### src/rtl/tipi_serial_tx_if.sv
// Request and serial-link signals of the TIPI FPGA-to-RPi transmitter.
//
// Request protocol: data_req / control_req are single-cycle strobes. The
// byte on data_in / control_in is captured on the same rising clk edge the
// strobe is seen high. There is no back-pressure: a strobe is always accepted,
// and a newer strobe on a channel replaces any byte that has not started
// shifting yet. busy is high from LOAD through DONE. done pulses for one cycle
// at the end of a frame, and done_ch names the channel of that frame.
interface tipi_serial_tx_if;
  logic [7:0] data_in;
  logic       data_req;
  logic [7:0] control_in;
  logic       control_req;
  logic       busy;
  logic       done;
  logic       done_ch;
  logic       tx_dclk;
  logic       tx_cclk;
  logic       tx_sdata;
  logic       tx_le;
  logic [2:0] dbg_state;

  // Requester side: TI latch registers, or the testbench.
  modport master (
    output data_in, data_req, control_in, control_req,
    input  busy, done, done_ch, tx_dclk, tx_cclk, tx_sdata, tx_le, dbg_state
  );

  // Transmitter side.
  modport slave (
    input  data_in, data_req, control_in, control_req,
    output busy, done, done_ch, tx_dclk, tx_cclk, tx_sdata, tx_le, dbg_state
  );
endinterface

### src/rtl/tipi_serial_tx.sv
// TIPI serial transmitter: sends TI-written data/control bytes to the RPi over
// the shift/latch link (per-channel shift clock, shared data, shared latch).
// A frame has 9 rising edges on the selected channel clock. Edges 1-8 shift
// the byte MSB first with tx_le low. Edge 9 has tx_le high and latches the
// byte in the receiver.
module tipi_serial_tx #(
  parameter int unsigned CLK_DIV = 4  // clk cycles per shift-clock half period, 1..255
) (
  input  logic             clk,
  input  logic             rst,
  tipi_serial_tx_if.slave  bus
);

  typedef enum logic [2:0] {
    ST_IDLE = 3'd0,
    ST_LOAD = 3'd1,
    ST_LOW  = 3'd2,
    ST_HIGH = 3'd3,
    ST_DONE = 3'd4
  } state_t;

  localparam logic [7:0] DIV_LAST = 8'(CLK_DIV - 1);

  // Holding registers and pending flags, one set per channel.
  logic [7:0] dhold_q, dhold_d;
  logic [7:0] chold_q, chold_d;
  logic       dpend_q, dpend_d;
  logic       cpend_q, cpend_d;

  // Frame engine.
  state_t     state_q, state_d;
  logic       sel_q, sel_d;        // channel of the frame in flight: 1 = control
  logic [7:0] shift_q, shift_d;
  logic [3:0] bitcnt_q, bitcnt_d;
  logic [7:0] div_q, div_d;

  // Registered outputs.
  logic       busy_q, busy_d;
  logic       done_q, done_d;
  logic       done_ch_q, done_ch_d;
  logic       dclk_q, dclk_d;
  logic       cclk_q, cclk_d;
  logic       sdata_q, sdata_d;
  logic       le_q, le_d;

  logic [7:0] load_byte;

  assign load_byte = sel_q ? chold_q : dhold_q;

  // Capture strobes into the holding registers. The LOAD cycle clears the
  // pending flag of the channel it consumes, but a strobe in that same cycle
  // sets it again, so the new byte gets its own frame.
  always_comb begin
    dhold_d = dhold_q;
    chold_d = chold_q;
    dpend_d = dpend_q;
    cpend_d = cpend_q;
    if (state_q == ST_LOAD) begin
      if (sel_q) begin
        cpend_d = 1'b0;
      end else begin
        dpend_d = 1'b0;
      end
    end
    if (bus.data_req) begin
      dhold_d = bus.data_in;
      dpend_d = 1'b1;
    end
    if (bus.control_req) begin
      chold_d = bus.control_in;
      cpend_d = 1'b1;
    end
  end

  // Frame sequencing. The outputs are computed here for the state being
  // entered, so every pin is driven straight from a flop.
  always_comb begin
    state_d   = state_q;
    sel_d     = sel_q;
    shift_d   = shift_q;
    bitcnt_d  = bitcnt_q;
    div_d     = div_q;
    busy_d    = busy_q;
    done_d    = 1'b0;
    done_ch_d = 1'b0;
    dclk_d    = dclk_q;
    cclk_d    = cclk_q;
    sdata_d   = sdata_q;
    le_d      = le_q;

    case (state_q)
      ST_IDLE: begin
        if (cpend_q || dpend_q) begin
          // Control wins a tie. The channel stays fixed until DONE.
          sel_d   = cpend_q;
          busy_d  = 1'b1;
          state_d = ST_LOAD;
        end
      end

      ST_LOAD: begin
        shift_d  = load_byte;
        bitcnt_d = 4'd0;
        sdata_d  = load_byte[7];
        le_d     = 1'b0;
        div_d    = 8'd0;
        state_d  = ST_LOW;
      end

      ST_LOW: begin
        if (div_q == DIV_LAST) begin
          div_d = 8'd0;
          if (sel_q) begin
            cclk_d = 1'b1;
          end else begin
            dclk_d = 1'b1;
          end
          state_d = ST_HIGH;
        end else begin
          div_d = div_q + 8'd1;
        end
      end

      ST_HIGH: begin
        if (div_q == DIV_LAST) begin
          div_d  = 8'd0;
          dclk_d = 1'b0;
          cclk_d = 1'b0;
          if (bitcnt_q < 4'd7) begin
            // Next bit goes out together with the falling edge, so it is
            // stable for a full low phase before the next rising edge.
            shift_d  = {shift_q[6:0], 1'b0};
            bitcnt_d = bitcnt_q + 4'd1;
            sdata_d  = shift_q[6];
            state_d  = ST_LOW;
          end else if (bitcnt_q == 4'd7) begin
            // All 8 bits shifted. One more clock with tx_le high latches them.
            le_d     = 1'b1;
            bitcnt_d = 4'd8;
            state_d  = ST_LOW;
          end else begin
            le_d      = 1'b0;
            sdata_d   = 1'b0;
            done_d    = 1'b1;
            done_ch_d = sel_q;
            state_d   = ST_DONE;
          end
        end else begin
          div_d = div_q + 8'd1;
        end
      end

      ST_DONE: begin
        busy_d  = 1'b0;
        state_d = ST_IDLE;
      end

      default: begin
        busy_d  = 1'b0;
        dclk_d  = 1'b0;
        cclk_d  = 1'b0;
        le_d    = 1'b0;
        state_d = ST_IDLE;
      end
    endcase
  end

  // Holding-register flops. A reset drops queued bytes.
  always_ff @(posedge clk or posedge rst) begin
    if (rst) begin
      dhold_q <= 8'd0;
      chold_q <= 8'd0;
      dpend_q <= 1'b0;
      cpend_q <= 1'b0;
    end else begin
      dhold_q <= dhold_d;
      chold_q <= chold_d;
      dpend_q <= dpend_d;
      cpend_q <= cpend_d;
    end
  end

  // Frame engine and output flops. A reset mid-frame drops the clocks
  // without a latch edge, so the receiver keeps its previous byte.
  always_ff @(posedge clk or posedge rst) begin
    if (rst) begin
      state_q   <= ST_IDLE;
      sel_q     <= 1'b0;
      shift_q   <= 8'd0;
      bitcnt_q  <= 4'd0;
      div_q     <= 8'd0;
      busy_q    <= 1'b0;
      done_q    <= 1'b0;
      done_ch_q <= 1'b0;
      dclk_q    <= 1'b0;
      cclk_q    <= 1'b0;
      sdata_q   <= 1'b0;
      le_q      <= 1'b0;
    end else begin
      state_q   <= state_d;
      sel_q     <= sel_d;
      shift_q   <= shift_d;
      bitcnt_q  <= bitcnt_d;
      div_q     <= div_d;
      busy_q    <= busy_d;
      done_q    <= done_d;
      done_ch_q <= done_ch_d;
      dclk_q    <= dclk_d;
      cclk_q    <= cclk_d;
      sdata_q   <= sdata_d;
      le_q      <= le_d;
    end
  end

  assign bus.busy      = busy_q;
  assign bus.done      = done_q;
  assign bus.done_ch   = done_ch_q;
  assign bus.tx_dclk   = dclk_q;
  assign bus.tx_cclk   = cclk_q;
  assign bus.tx_sdata  = sdata_q;
  assign bus.tx_le     = le_q;
  assign bus.dbg_state = state_q;

endmodule

### src/flat_wrapper.sv
// flat-port wrapper written by rule: the top's interface ports become plain ports
module tipi_serial_tx_flat 
#(
  parameter int unsigned CLK_DIV = 4                                                   
)
  (clk, rst, bus_data_in, bus_data_req, bus_control_in, bus_control_req, bus_busy, bus_done, bus_done_ch, bus_tx_dclk, bus_tx_cclk, bus_tx_sdata, bus_tx_le, bus_dbg_state);
  tipi_serial_tx_if bus_i ();
  input  logic clk;
  input  logic rst;
  input wire logic [$bits(bus_i.data_in)-1:0] bus_data_in;
  input wire logic [$bits(bus_i.data_req)-1:0] bus_data_req;
  input wire logic [$bits(bus_i.control_in)-1:0] bus_control_in;
  input wire logic [$bits(bus_i.control_req)-1:0] bus_control_req;
  output wire logic [$bits(bus_i.busy)-1:0] bus_busy;
  output wire logic [$bits(bus_i.done)-1:0] bus_done;
  output wire logic [$bits(bus_i.done_ch)-1:0] bus_done_ch;
  output wire logic [$bits(bus_i.tx_dclk)-1:0] bus_tx_dclk;
  output wire logic [$bits(bus_i.tx_cclk)-1:0] bus_tx_cclk;
  output wire logic [$bits(bus_i.tx_sdata)-1:0] bus_tx_sdata;
  output wire logic [$bits(bus_i.tx_le)-1:0] bus_tx_le;
  output wire logic [$bits(bus_i.dbg_state)-1:0] bus_dbg_state;
  assign bus_i.data_in = bus_data_in;
  assign bus_i.data_req = bus_data_req;
  assign bus_i.control_in = bus_control_in;
  assign bus_i.control_req = bus_control_req;
  assign bus_busy = bus_i.busy;
  assign bus_done = bus_i.done;
  assign bus_done_ch = bus_i.done_ch;
  assign bus_tx_dclk = bus_i.tx_dclk;
  assign bus_tx_cclk = bus_i.tx_cclk;
  assign bus_tx_sdata = bus_i.tx_sdata;
  assign bus_tx_le = bus_i.tx_le;
  assign bus_dbg_state = bus_i.dbg_state;
  tipi_serial_tx #(.CLK_DIV(CLK_DIV)) u_core (.clk(clk), .rst(rst), .bus(bus_i));
endmodule
### config.mk
export PLATFORM = ihp-sg13g2
export DESIGN_NAME = tipi_serial_tx_flat
export DESIGN_NICKNAME = d
export VERILOG_FILES = /design/src/rtl/tipi_serial_tx_if.sv /design/src/rtl/tipi_serial_tx.sv /design/src/flat_wrapper.sv
export SDC_FILE = /design/constraint.sdc
export NUM_CORES = 1
export LEC_CHECK = 0
export ABC_AREA = 0
export BUFFER_PORTS_ARGS = -buffer_cell sg13g2_buf_2
export CORE_UTILIZATION = 60
export DETAILED_ROUTE_END_ITERATION = 10
export PLACE_DENSITY = 0.85
export SLEW_MARGIN = 20
export SYNTH_ARGS = -nofsm -noshare
export SYNTH_HDL_FRONTEND = slang
export SYNTH_SLANG_ARGS = --single-unit
### constraint.sdc
create_clock -name clk -period 4.1 [get_ports clk]
set_clock_uncertainty 0.15 [all_clocks]
set_input_delay 0.82 -clock clk [delete_from_list [all_inputs] [get_ports clk]]
set_output_delay 0.82 -clock clk [all_outputs]
set_load 0.01 [all_outputs]
# Yosys cells after proc, flatten, opt, wreduce, memory -nomap -nowiden

Index checks and enable logic that the tools add are counted.

Bits in registers: 48
Latch bits: 0
Bits in writable memories: 0
Bits in read-only memories: 0
Bits of input ports: 20
Output and inout port bits: 10
Logic and storage cells: 107
Memories: 0

Add/sub/neg operators: 2
Multiply operators: 0
Divide/modulo/power cells: 0
Order comparisons: 1
Equal/unequal tests: 16
Shift operators: 0
Muxes and demuxes: 47
Bitwise gates (word level): 3
Reductions and logical operators: 22

Operators with widths:

| cell                                                       | count |
|---|---|
| 2-to-1 mux 1 bit                                           | 26 |
| 2-to-1 mux 8 bit                                           | 2 |
| one-hot mux 8 bit (2 select lines)                         | 1 |
| 2-to-1 mux 3 bit                                           | 5 |
| AND reduction 3 bit                                        | 5 |
| 2-to-1 mux 7 bit                                           | 2 |
| one-hot mux 7 bit (2 select lines)                         | 1 |
| 2-to-1 mux 4 bit                                           | 3 |
| one-hot mux 3 bit (4 select lines)                         | 1 |
| inequality test 2 x 1 -> 1 bit, second input constant      | 5 |
| nonzero test 2 bit                                         | 5 |
| OR reduction 3 bit                                         | 3 |
| adder 8 x 1 -> 8 bit, second input constant                | 1 |
| == test 8 x 2 -> 1 bit, second input constant              | 1 |
| one-hot mux 4 bit (2 select lines)                         | 1 |
| AND reduction 2 bit                                        | 4 |
| AND reduction 4 bit                                        | 2 |
| == test 3 x 2 -> 1 bit, second input constant              | 2 |
| inequality test 2 bit, second input constant               | 3 |
| one-hot mux 1 bit (2 select lines)                         | 3 |
| one-hot mux 1 bit (3 select lines)                         | 2 |
| adder 4 x 1 -> 4 bit, second input constant                | 1 |
| == test 4 x 3 -> 1 bit, second input constant              | 1 |
| less-than comparator 4 x 3 -> 1 bit, second input constant | 1 |
| 8 further kinds                                            | 10 |

# Logic depth before layout (Yosys ltp)

Gate-level depths: netlist of the first run.

Word-level depth: 5
Gate-level depth with buffers: 5
Depth with buffers taken out: 4

# Worst setup path before layout of the first run

Ideal clock, no wire load.

Path type: input port to flip-flop
Start point: in bus_data_req
End point: reg u_core.dhold_q[1]
Setup time: 122 ps
Arrival time: 1180 ps
Data required time: 3828 ps
Setup slack: 2648 ps
Stages: 2
Path buffers: 1
Path through: buf_1 > mux2_1

RTL lines:

| element              | RTL line              | source |
|---|---|---|
| start, declared      | flat_wrapper.sv:11    | `input wire logic [$bits(bus_i.data_req)-1:0] bus_data_req;` |
| end signal, assigned | tipi_serial_tx.sv:176 | `dhold_q <= dhold_d;` |
| end, declared        | tipi_serial_tx.sv:25  | `logic [7:0] dhold_q, dhold_d;` |

No word-level cell between the ends.

==> results.sh, run 1 <==
export IMPL_place_hpwl_um=4940
export IMPL_power_density_mw_per_mm2=312
export IMPL_grt_util_metal2_pct=16.7
export IMPL_num_vias=1701
export IMPL_worstPathRequired_ps=4000
export IMPL_hp_class="reg2reg"
export IMPL_yosysUniqueCellTypes=29
export IMPL_setup_viol=0
export IMPL_vdd_drop_max_mv=2.70
export IMPL_reg2reg_slack_ps=2630
export IMPL_leakage_nw=152
export IMPL_yosysSeqAreaShare_pct=56.1
export IMPL_fin_crit_ps=1910
export IMPL_grt_util_metal4_pct=0
export IMPL_wl_metal2_um=3180
export IMPL_power_mw=1.45
export IMPL_start_kind="input pin"
export IMPL_grt_start_max_net_pins=9
export IMPL_first_iter_violations=119
export IMPL_syn_nets=244
export IMPL_hold_viol=0
export IMPL_yosys_most_used_dff="dfrbpq_1"
export IMPL_fillers=282
export IMPL_dr_wl_metal4_um=100
export IMPL_dieArea_mm2=0.0141
export IMPL_start_util_pct=63.6
export IMPL_avgSynthCellArea_um2=18.7
export IMPL_slew_viol_final=0
export IMPL_cts_root_buf="buf_4"
export IMPL_drv_fanout=0
export IMPL_globalRouteOverflowTotal=0
export IMPL_syn_inst=224
export IMPL_wl_per_cell_um=23.5
export IMPL_drive_gt1_share_pct=15.4
export IMPL_grt_pass1_vias=1847
export IMPL_rsz0062_at_grt="no"
export IMPL_run_status="finished, final reports clean"
export IMPL_synth_area_leader_cell="dfrbpq_1"
export IMPL_cts_resized=0
export IMPL_clock_latency_ps=230
export IMPL_gp_congestion=0.486
export IMPL_crit_path_max_fanout=8
export IMPL_port_buffers=29
export IMPL_fin_tns_setup_ps=0
export IMPL_cts_tree="done"
export IMPL_clk_pin_slew_ps=40
export IMPL_yosys_warnings=1
export IMPL_nWellTaps=0
export IMPL_use_metal3_pct=11.4
export IMPL_postCtsSetupBuffers=0
export IMPL_n_antenna_cell=0
export IMPL_period_share_pct=46.7
export IMPL_post_route_drc_count=0
export IMPL_max_slew_margin_pct=85.4
export IMPL_numCtsBuffers=9
export IMPL_path_class="in2async"
export IMPL_num_rows=21
export IMPL_cts_sinks=48
export IMPL_core_mm2=0.00659
export IMPL_fin_util_pct=70.5
export IMPL_ant_nets=0
export IMPL_netlist_area_leader_share_pct=56.1
export IMPL_dr_wl_metal3_um=3140
export IMPL_pin_count=30
export IMPL_synth_area_leaders="dfrbpq_1 56%, mux2_1 11%, a21oi_1 4.8%, nor2_1 3.5%, o21ai_1 2.2%"
export IMPL_arrival_ps=1810
export IMPL_busiest_layer="Metal2"
export IMPL_die_h_um=119
export IMPL_grt_usage_pct=6.86
export IMPL_end_kind="asynchronous set/reset pin"
export IMPL_dieWidth_um=119
export IMPL_nets=295
export IMPL_tightest_slew_ps=367
export IMPL_area_delta_synth_final_pct=10.9
export IMPL_antenna_found_initial=0
export IMPL_wl_um=6420
export IMPL_first_pass_iters=4
export IMPL_ys_ff_latch=48
export IMPL_htreeDepth=3
export IMPL_viasPerCell=6.23
export IMPL_cts_path_max_buffers=2
export IMPL_netlist_area_mm2=0.00419
export IMPL_max_freq_mhz=523
export IMPL_drv_cap=0
export IMPL_postCtsHoldBufs=0
export IMPL_grt_pass1_wl_um=10900
-- placed cells by master (no fill, tap or decap), types with 3 or more instances in the layout --
| cell type | netlist | final |
|---|---|---|
| nand3_1 | 5 | 5 |
| a22oi_1 | 6 | 6 |
| mux2_1 | 26 | 26 |
| a21o_1 | 6 | 6 |
| dfrbpq_1 | 48 | 48 |
| buf_1 | 6 | 20 |
| nor2_1 | 20 | 20 |
| nand2b_1 | 4 | 4 |
| inv_1 | 14 | 14 |
| xnor2_1 | 3 | 3 |
| buf_4 | 2 | 9 |
| and2_1 | 9 | 9 |
| or3_1 | 3 | 3 |
| a21oi_1 | 22 | 22 |
| buf_2 | 1 | 29 |
| o21ai_1 | 10 | 10 |
| nor4_1 | 8 | 8 |
| nand2_1 | 10 | 10 |
| nor3_1 | 8 | 8 |
-- layer usage --
metal	share of wire, %	up-vias
Metal5	0	-
Metal2	49	750
Metal1	-	921
Metal4	1.6	0
Metal3	49	30
-- synthesized netlist by cell type (2+ instances only) --
| master | n |
|---|---|
| nand3_1 | 5 |
| dfrbpq_1 | 48 |
| mux2_1 | 26 |
| xnor2_1 | 3 |
| nor2b_1 | 2 |
| buf_4 | 2 |
| nand3b_1 | 2 |
| or3_1 | 3 |
| nor2_1 | 20 |
| nand2_1 | 10 |
| o21ai_1 | 10 |
| buf_1 | 6 |
| a21o_1 | 6 |
| nand2b_1 | 4 |
| nor4_1 | 8 |
| a21oi_1 | 22 |
| nor3_1 | 8 |
| inv_1 | 14 |
| a22oi_1 | 6 |
| and2_1 | 9 |
| or2_1 | 2 |
-- per-stage QoR --
| step | area [um^2] | worst slack, ps | hold WS, ps | instances |
|---|---|---|---|---|
| after floorplan | 4190 | 2080 | 131 | 224 |
| after global placement | 4520 | 1980 | 138 | 264 |
| after detailed placement | 4520 | 1950 | 150 | 264 |
| after CTS | 4650 | 2180 | 161 | 273 |
| after global routing | 4650 | 2080 | 177 | 273 |
| final | 4650 | 2190 | 155 | 273 |
-- power breakdown --
part | internal, mW | switching [mW]
Sequential | 0.790 | 0.0577
Combinational | 0.189 | 0.236
Clock | 0.0807 | 0.0968
Total | 1.06 | 0.390
-- cell families (layout without fill, tap and decap cells) --
family	after synthesis	count (layout)	share of synthesized area [%]
XOR/XNOR	3	3	1.04
multiplexers	26	26	11.3
AND/OR/NAND/NOR	79	79	17.2
buffers and inverters	23	72	3.77
flip-flops	48	48	56.1
AO/OA/AOI/OAI	45	45	10.6
-- layout make-up --
type                    count  area (um^2)  share of cell area [%]
flip-flops and latches     48         2350                    50.6
multi-input cells         153         1680                    36.2
repair buffers             49          408                    8.78
clock buffers               9          131                    2.81
inverters                  14         76.2                    1.64
-- final timing paths --
path                                                startpoint                            end  cells after the start
setup / recovery                                           rst  u_core.dhold_q[5]$_DFFE_PP0P_                      6
hold / removal                     u_core.bus.busy$_DFFE_PP0P_    u_core.bus.busy$_DFFE_PP0P_                      2
setup reg to reg           u_core.bus.dbg_state[1]$_DFFE_PP0P_  u_core.shift_q[1]$_DFFE_PP0P_                      7
hold reg to reg                    u_core.bus.busy$_DFFE_PP0P_    u_core.bus.busy$_DFFE_PP0P_                      2
max in group clk           u_core.bus.dbg_state[0]$_DFFE_PP0P_               bus_dbg_state[0]                      2
min in group asynchronous                                  rst    u_core.div_q[1]$_DFFE_PP0P_                      2
-- registers in the layout (all words and copies together) (netlist names), 3 cells and up --
signal / flops
u_core.dhold_q: 8
u_core.shift_q: 7
u_core.bus.dbg_state: 3
u_core.chold_q: 8
u_core.bitcnt_q: 4
u_core.div_q: 8
-- worst max-delay path, cell delays in order --
cell and delay [ps]:
buf_2 60, inv_1 120, buf_1 220, buf_1 180, buf_1 190, buf_1 230
(Power assumes the default switching activity.)
==> run 2, diff against run 1 <==
Settings changed: ABC_AREA 0 to 1, CORE_UTILIZATION 60 to 57, PLACE_DENSITY 0.85 to 0.81.
Clock period 4.1 ns to 1.82 ns, I/O delays scaled along.
==> run 2 against run 1 <==
Net effect:
- utilization is 5.0 points lower
- sequential power increased by 120%
- via count grew 6.1%
- wire length up 2.5%
- clock power increased by 120%
- first-iteration DRC count shrank 32%
- hold slack lost 10 ps
- critical path depth rose by 1
- combinational power grew 53%
- count of clock-buffer cells in the layout did not move
- flip-flop and latch count unchanged
- global-route usage down 0.15 points
==> results.sh, run 2 <==
export IMPL_path_class="reg2reg"
export IMPL_postCtsHoldBufs=0
export IMPL_wl_um=6580
export IMPL_hold_viol=0
export IMPL_grt_pass1_vias=1830
export IMPL_worst_slack_ps=471
export IMPL_synth_area_leader_cell="dfrbpq_1"
export IMPL_netlist_area_leader_share_pct=54.8
export IMPL_globalRouteOverflowTotal=0
export IMPL_pin_count=30
export IMPL_power_mw=2.93
export IMPL_n_antenna_cell=0
export IMPL_place_hpwl_um=5230
export IMPL_dieArea_mm2=0.0148
export IMPL_max_slew_margin_pct=89.4
export IMPL_start_util_pct=59.7
export IMPL_setup_viol=0
export IMPL_die_h_um=122
export IMPL_drv_cap=0
export IMPL_slew_viol_final=0
export IMPL_hp_class="reg2reg"
export IMPL_leakage_nw=182
export IMPL_synth_area_leaders="dfrbpq_1 55%, nand2_1 10%, mux2_1 5.9%, nor2_1 4.9%, a21oi_1 4.0%"
export IMPL_first_iter_violations=81
export IMPL_num_rows=22
export IMPL_area_delta_synth_final_pct=9.77
export IMPL_cts_sinks=48
export IMPL_ys_ff_latch=48
export IMPL_antenna_found_initial=0
export IMPL_yosys_most_used_dff="dfrbpq_1"
export IMPL_core_mm2=0.00719
export IMPL_fin_crit_ps=1350
export IMPL_clock_latency_ps=230
export IMPL_drive_gt1_share_pct=17.6
export IMPL_htreeDepth=3
export IMPL_crit_path_max_fanout=8
export IMPL_cts_root_buf="buf_4"
export IMPL_syn_inst=267
export IMPL_run_status="finished, final reports clean"
export IMPL_yosysUniqueCellTypes=24
export IMPL_viasPerCell=5.76
export IMPL_tightest_slew_ps=266
export IMPL_post_route_drc_count=0
export IMPL_mostFrequentLayoutCell="nand2_1"
export IMPL_grt_start_max_net_pins=9
export IMPL_top_regs="u_core.chold_q (8), u_core.dhold_q (8), u_core.div_q (8)"
export IMPL_dpl_cell_area_mm2=0.00458
export IMPL_rsz0062_at_grt="no"
export IMPL_end_kind="flip-flop"
export IMPL_num_vias=1804
export IMPL_grt_pass1_wl_um=11200
export IMPL_vdd_drop_max_mv=2.87
export IMPL_cts_resized=0
export IMPL_gp_congestion=0.501
export IMPL_netlist_area_mm2=0.00429
export IMPL_pre_cts_ws_ps=493
export IMPL_ys_top_cells_by_count="59 x nand2_1, 48 x dfrbpq_1, 29 x nor2_1, 25 x inv_1, 19 x a21oi_1"
export IMPL_port_buffers=29
export IMPL_syn_nets=287
export IMPL_numCtsBuffers=9
export IMPL_arrival_ps=1310
export IMPL_synth_most_common_cell="nand2_1"
export IMPL_first_pass_iters=6
export IMPL_power_density_mw_per_mm2=622
export IMPL_postCtsSetupBuffers=0
export IMPL_period_share_pct=74.1
export IMPL_fin_area_mm2=0.00471
export IMPL_dieWidth_um=122
export IMPL_mostFrequentLayoutCells="59 x nand2_1, 48 x dfrbpq_1, 31 x buf_2, 29 x nor2_1, 25 x inv_1"
export IMPL_wl_per_cell_um=21.0
export IMPL_ant_nets=0
export IMPL_fillers=353
export IMPL_max_freq_mhz=741
export IMPL_cts_tree="done"
export IMPL_nets=335
export IMPL_grt_usage_pct=6.71
export IMPL_wl_metal2_um=3560
export IMPL_clk_pin_slew_ps=40
export IMPL_yosysSeqAreaShare_pct=54.8
export IMPL_dr_wl_metal3_um=2870
export IMPL_dr_wl_metal4_um=154
export IMPL_avgSynthCellArea_um2=16.1
export IMPL_fin_tns_setup_ps=0
export IMPL_nWellTaps=0
export IMPL_cts_path_max_buffers=2
export IMPL_drv_fanout=0
export IMPL_yosys_warnings=1
export IMPL_start_kind="flip-flop"
export IMPL_worstPathRequired_ps=1780
-- run 2: cell count changes in the layout (fill, tap and decap cells not counted), sizes merged, moves of 4 or more --
cell | previous run | this run
a21oi | 23 | 19
a22oi | 6 | 2
and2 | 9 | 0
buf | 58 | 54
inv | 14 | 29
mux2 | 26 | 14
nand2 | 10 | 64
nand3 | 5 | 18
nor2 | 20 | 34
nor3 | 9 | 5
nor4 | 8 | 0
or3 | 4 | 0
-- run 2: layer usage --
layer / vias to the layer above / part of all wire (%) / track usage [%]
Metal5: - / 0 / 0
Metal3: 26 / 44 / 10.0
Metal2: 784 / 54 / 17.6
Metal4: 0 / 2.3 / 0.161
Metal1: 994 / - / -
-- run 2: metrics by stage --
stage / utilization, % / instances / hold WS [ps]
2_1_floorplan: - / 267 / 116
3_3_place_gp: 63.7 / 304 / 129
3_5_place_dp: 63.7 / 304 / 131
4_1_cts: 65.5 / 313 / 141
5_1_grt: 65.5 / 313 / 138
6_report: 65.5 / 313 / 145
-- run 2: cell families (layout without fill, tap and decap cells) --
group	after synthesis	in the layout	synth area share, %
AND/OR/NAND/NOR	130	130	24.6
flip-flops	48	48	54.8
AO/OA/AOI/OAI	37	37	8.16
buffers and inverters	37	83	6.13
multiplexers	14	14	5.92
XOR/XNOR	1	1	0.338
-- run 2: power by group --
part	internal (mW)	switching (mW)
Clock	0.181	0.206
Combinational	0.262	0.390
Sequential	1.76	0.123
-- run 2: path summary, 6_finish.rpt --
check	from	to	slack [ps]	cells after the start
max	u_core.bus.dbg_state[2]$_DFFE_PP0P_	u_core.shift_q[4]$_DFFE_PP0P_	470	7
min	u_core.bus.tx_le$_DFFE_PP0P_	u_core.bus.tx_le$_DFFE_PP0P_	150	2
max reg2reg	u_core.bus.dbg_state[2]$_DFFE_PP0P_	u_core.shift_q[4]$_DFFE_PP0P_	470	7
min reg2reg	u_core.bus.tx_le$_DFFE_PP0P_	u_core.bus.tx_le$_DFFE_PP0P_	150	2
max in group asynchronous	rst	u_core.shift_q[3]$_DFFE_PP0P_	780	4
min in group asynchronous	rst	u_core.div_q[7]$_DFFE_PP0P_	330	2
-- run 2: area by class of cell --
type / count / area (um^2) / area share, %
clock buffer: 9 / 131 / 2.77
multi-input combinational: 182 / 1670 / 35.6
sequential: 48 / 2350 / 49.9
timing repair buffer: 45 / 383 / 8.13
inverter: 29 / 169 / 3.58
-- run 2: critical path, cell delays in order, from the launching register on --
cell and delay, ps:
dfrbpq_1 240, inv_1 60, nand3_1 190, buf_1 190, buf_1 160, a21oi_1 100, nand3_1 100, nand2_1 50
==> run 3, diff against run 2 <==
Settings changed: ABC_AREA 1 to 0.
Clock period 1.82 ns to 1.33 ns, I/O delays scaled along.
==> run 3 against run 2 <==
Net effect:
- wire length grew 0.26%
- sequential share of layout area shrank 1.1 points
- first-iteration DRC count shrank 15%
- via count shrank 3.9%
- global-route usage grew 0.18 points
- die area shrank 1.6%
- sequential power grew 38%
- count of clock-buffer cells in the layout is the same
- flip-flop and latch count is the same
- critical path depth shrank 2
- clock power grew 37%
- critical endpoint is now u_core.bus.tx_cclk$_DFFE_PP0P_
- largest cell class unchanged
- largest power group unchanged
==> results.sh, run 3 (synthesis gave the netlist of run 1 again) <==
export IMPL_clock_latency_ps=230
export IMPL_clk_pin_slew_ps=50
export IMPL_top_regs="u_core.chold_q (8), u_core.dhold_q (8), u_core.div_q (8)"
export IMPL_die_h_um=121
export IMPL_cts_root_buf="buf_4"
export IMPL_start_util_pct=59.0
export IMPL_core_mm2=0.00711
export IMPL_reg2regPathDepth=5
export IMPL_grt_usage_pct=6.89
export IMPL_num_rows=22
export IMPL_tightest_slew_ps=245
export IMPL_num_vias=1733
export IMPL_start_kind="flip-flop"
export IMPL_drv_fanout=0
export IMPL_r2r_end="u_core.bus.tx_cclk$_DFFE_PP0P_"
export IMPL_end_kind="flip-flop"
export IMPL_numCtsBuffers=9
export IMPL_setup_viol=0
export IMPL_leakage_nw=173
export IMPL_power_mw=4.36
export IMPL_ant_nets=0
export IMPL_min_from="bus_control_req"
export IMPL_combPwrFrac_pct=27.9
export IMPL_gp_congestion=0.489
export IMPL_wl_um=6600
export IMPL_drv_cap=0
export IMPL_antenna_found_initial=0
export IMPL_power_density_mw_per_mm2=903
export IMPL_clkPwrFrac_pct=12.2
export IMPL_run_status="finished, final reports clean"
export IMPL_cts_path_max_buffers=2
export IMPL_max_freq_mhz=779
export IMPL_globalRouteOverflowTotal=0
export IMPL_nets=311
export IMPL_worstHoldEndpoint="u_core.cpend_q$_DFFE_PP0P_"
export IMPL_viasPerCell=6.00
export IMPL_dieArea_mm2=0.0146
export IMPL_first_pass_iters=4
export IMPL_slew_viol_final=0
export IMPL_nWellTaps=0
export IMPL_hp_class="in2reg"
export IMPL_hold_viol=0
export IMPL_htreeDepth=3
export IMPL_grt_pass1_wl_um=11100
export IMPL_port_buffers=29
export IMPL_max_slew_margin_pct=90.2
export IMPL_pin_count=30
export IMPL_period_share_pct=96.6
export IMPL_postCtsHoldBufs=0
export IMPL_grt_start_max_net_pins=9
export IMPL_reg2reg_from="u_core.div_q[6]$_DFFE_PP0P_"
export IMPL_n_antenna_cell=0
export IMPL_area_delta_synth_final_pct=15.1
export IMPL_dieWidth_um=121
export IMPL_p_int_mw=3.24
export IMPL_cts_sinks=48
export IMPL_switchingPower_mw=1.11
export IMPL_wl_per_cell_um=22.8
export IMPL_first_iter_violations=69
export IMPL_p_sw_share_pct=25.5
export IMPL_place_hpwl_um=5260
export IMPL_placed_cells=279
export IMPL_path_class="reg2reg"
export IMPL_cts_tree="done"
export IMPL_fin_tns_setup_ps=0
export IMPL_grt_pass1_vias=1829
export IMPL_worstPathRequired_ps=1290
export IMPL_fin_cells=289
export IMPL_fin_crit_ps=1280
export IMPL_drive_gt1_share_pct=18.0
export IMPL_post_route_drc_count=0
export IMPL_holdPathStages=2
export IMPL_reg2reg_slack_ps=50
export IMPL_mostFrequentLayoutCells="46 x dfrbpq_1, 32 x buf_2, 31 x buf_1, 26 x mux2_1, 21 x a21oi_1"
export IMPL_mostFrequentLayoutCell="dfrbpq_1"
export IMPL_crit_path_max_fanout=5
export IMPL_fillers=324
export IMPL_arrival_ps=1250
export IMPL_seq_power_share_pct=59.9
export IMPL_vdd_drop_max_mv=23.4
## run 3: critical path: stages (launching register included)
cell      delay (ps)
dfrbpq_2         210
or4_1            260
or3_2            190
buf_2            110
nor4_1           140
a21o_1           110
## run 3: metal layers
layer / vias to the layer above / GRT usage [%] / wire [um]
Metal1: 955 / - / -
Metal2: 749 / 17.8 / 3550
Metal3: 29 / 10.6 / 2880
Metal4: 0 / 0 / 169
Metal5: - / 0 / 0
## run 3: timing repair
action	4_1_cts	5_1_grt
setup buffers	0	1
setup endpoints to repair	0	7
resized for setup	0	6
## run 3: final cells by class
class,count,area [um^2],share of cell area [%]
Sequential cell,48,2360,48.8
Multi-Input combinational cell,153,1700,35.2
Timing Repair Buffer,65,562,11.7
Clock buffer,9,131,2.71
Inverter,14,78.0,1.62
## run 3: worst max path at each step
stage | start | to | slack (ps)
finish | u_core.div_q[6]$_DFFE_PP0P_ | u_core.bus.tx_cclk$_DFFE_PP0P_ | 50
global route | u_core.div_q[6]$_DFFE_PP0P_ | u_core.bus.tx_le$_DFFE_PP0P_ | -0.09
CTS | u_core.div_q[5]$_DFFE_PP0P_ | u_core.bus.tx_le$_DFFE_PP0P_ | 30
detailed placement | u_core.div_q[5]$_DFFE_PP0P_ | u_core.bus.tx_le$_DFFE_PP0P_ | 40
global placement | u_core.div_q[5]$_DFFE_PP0P_ | u_core.bus.tx_le$_DFFE_PP0P_ | 80
floorplan | u_core.div_q[3]$_DFFE_PP0P_ | u_core.bus.tx_le$_DFFE_PP0P_ | 110
## run 3: power groups by stage
stage / Sequential, mW / Combinational (mW) / Clock, mW
final: 2.61 / 1.21 / 0.533
after global placement: 2.62 / 1.16 / 0
after CTS: 2.60 / 1.19 / 0.547
after detailed placement: 2.63 / 1.19 / 0
after global routing: 2.65 / 1.36 / 0.594
after floorplan: 2.60 / 0.842 / 0
## run 3: through the flow
step | setup slack, ps | utilization (%) | cell area [um^2] | hold WS, ps
CTS | 29.2 | 67.5 | 4790 | 51.4
detailed placement | 40.6 | 65.6 | 4660 | 136
global route | -0.0936 | 67.9 | 4820 | 38.3
floorplan | 109 | - | 4190 | 131
global placement | 84.2 | 65.6 | 4660 | 134
finish | 45.8 | 67.9 | 4820 | 61.5
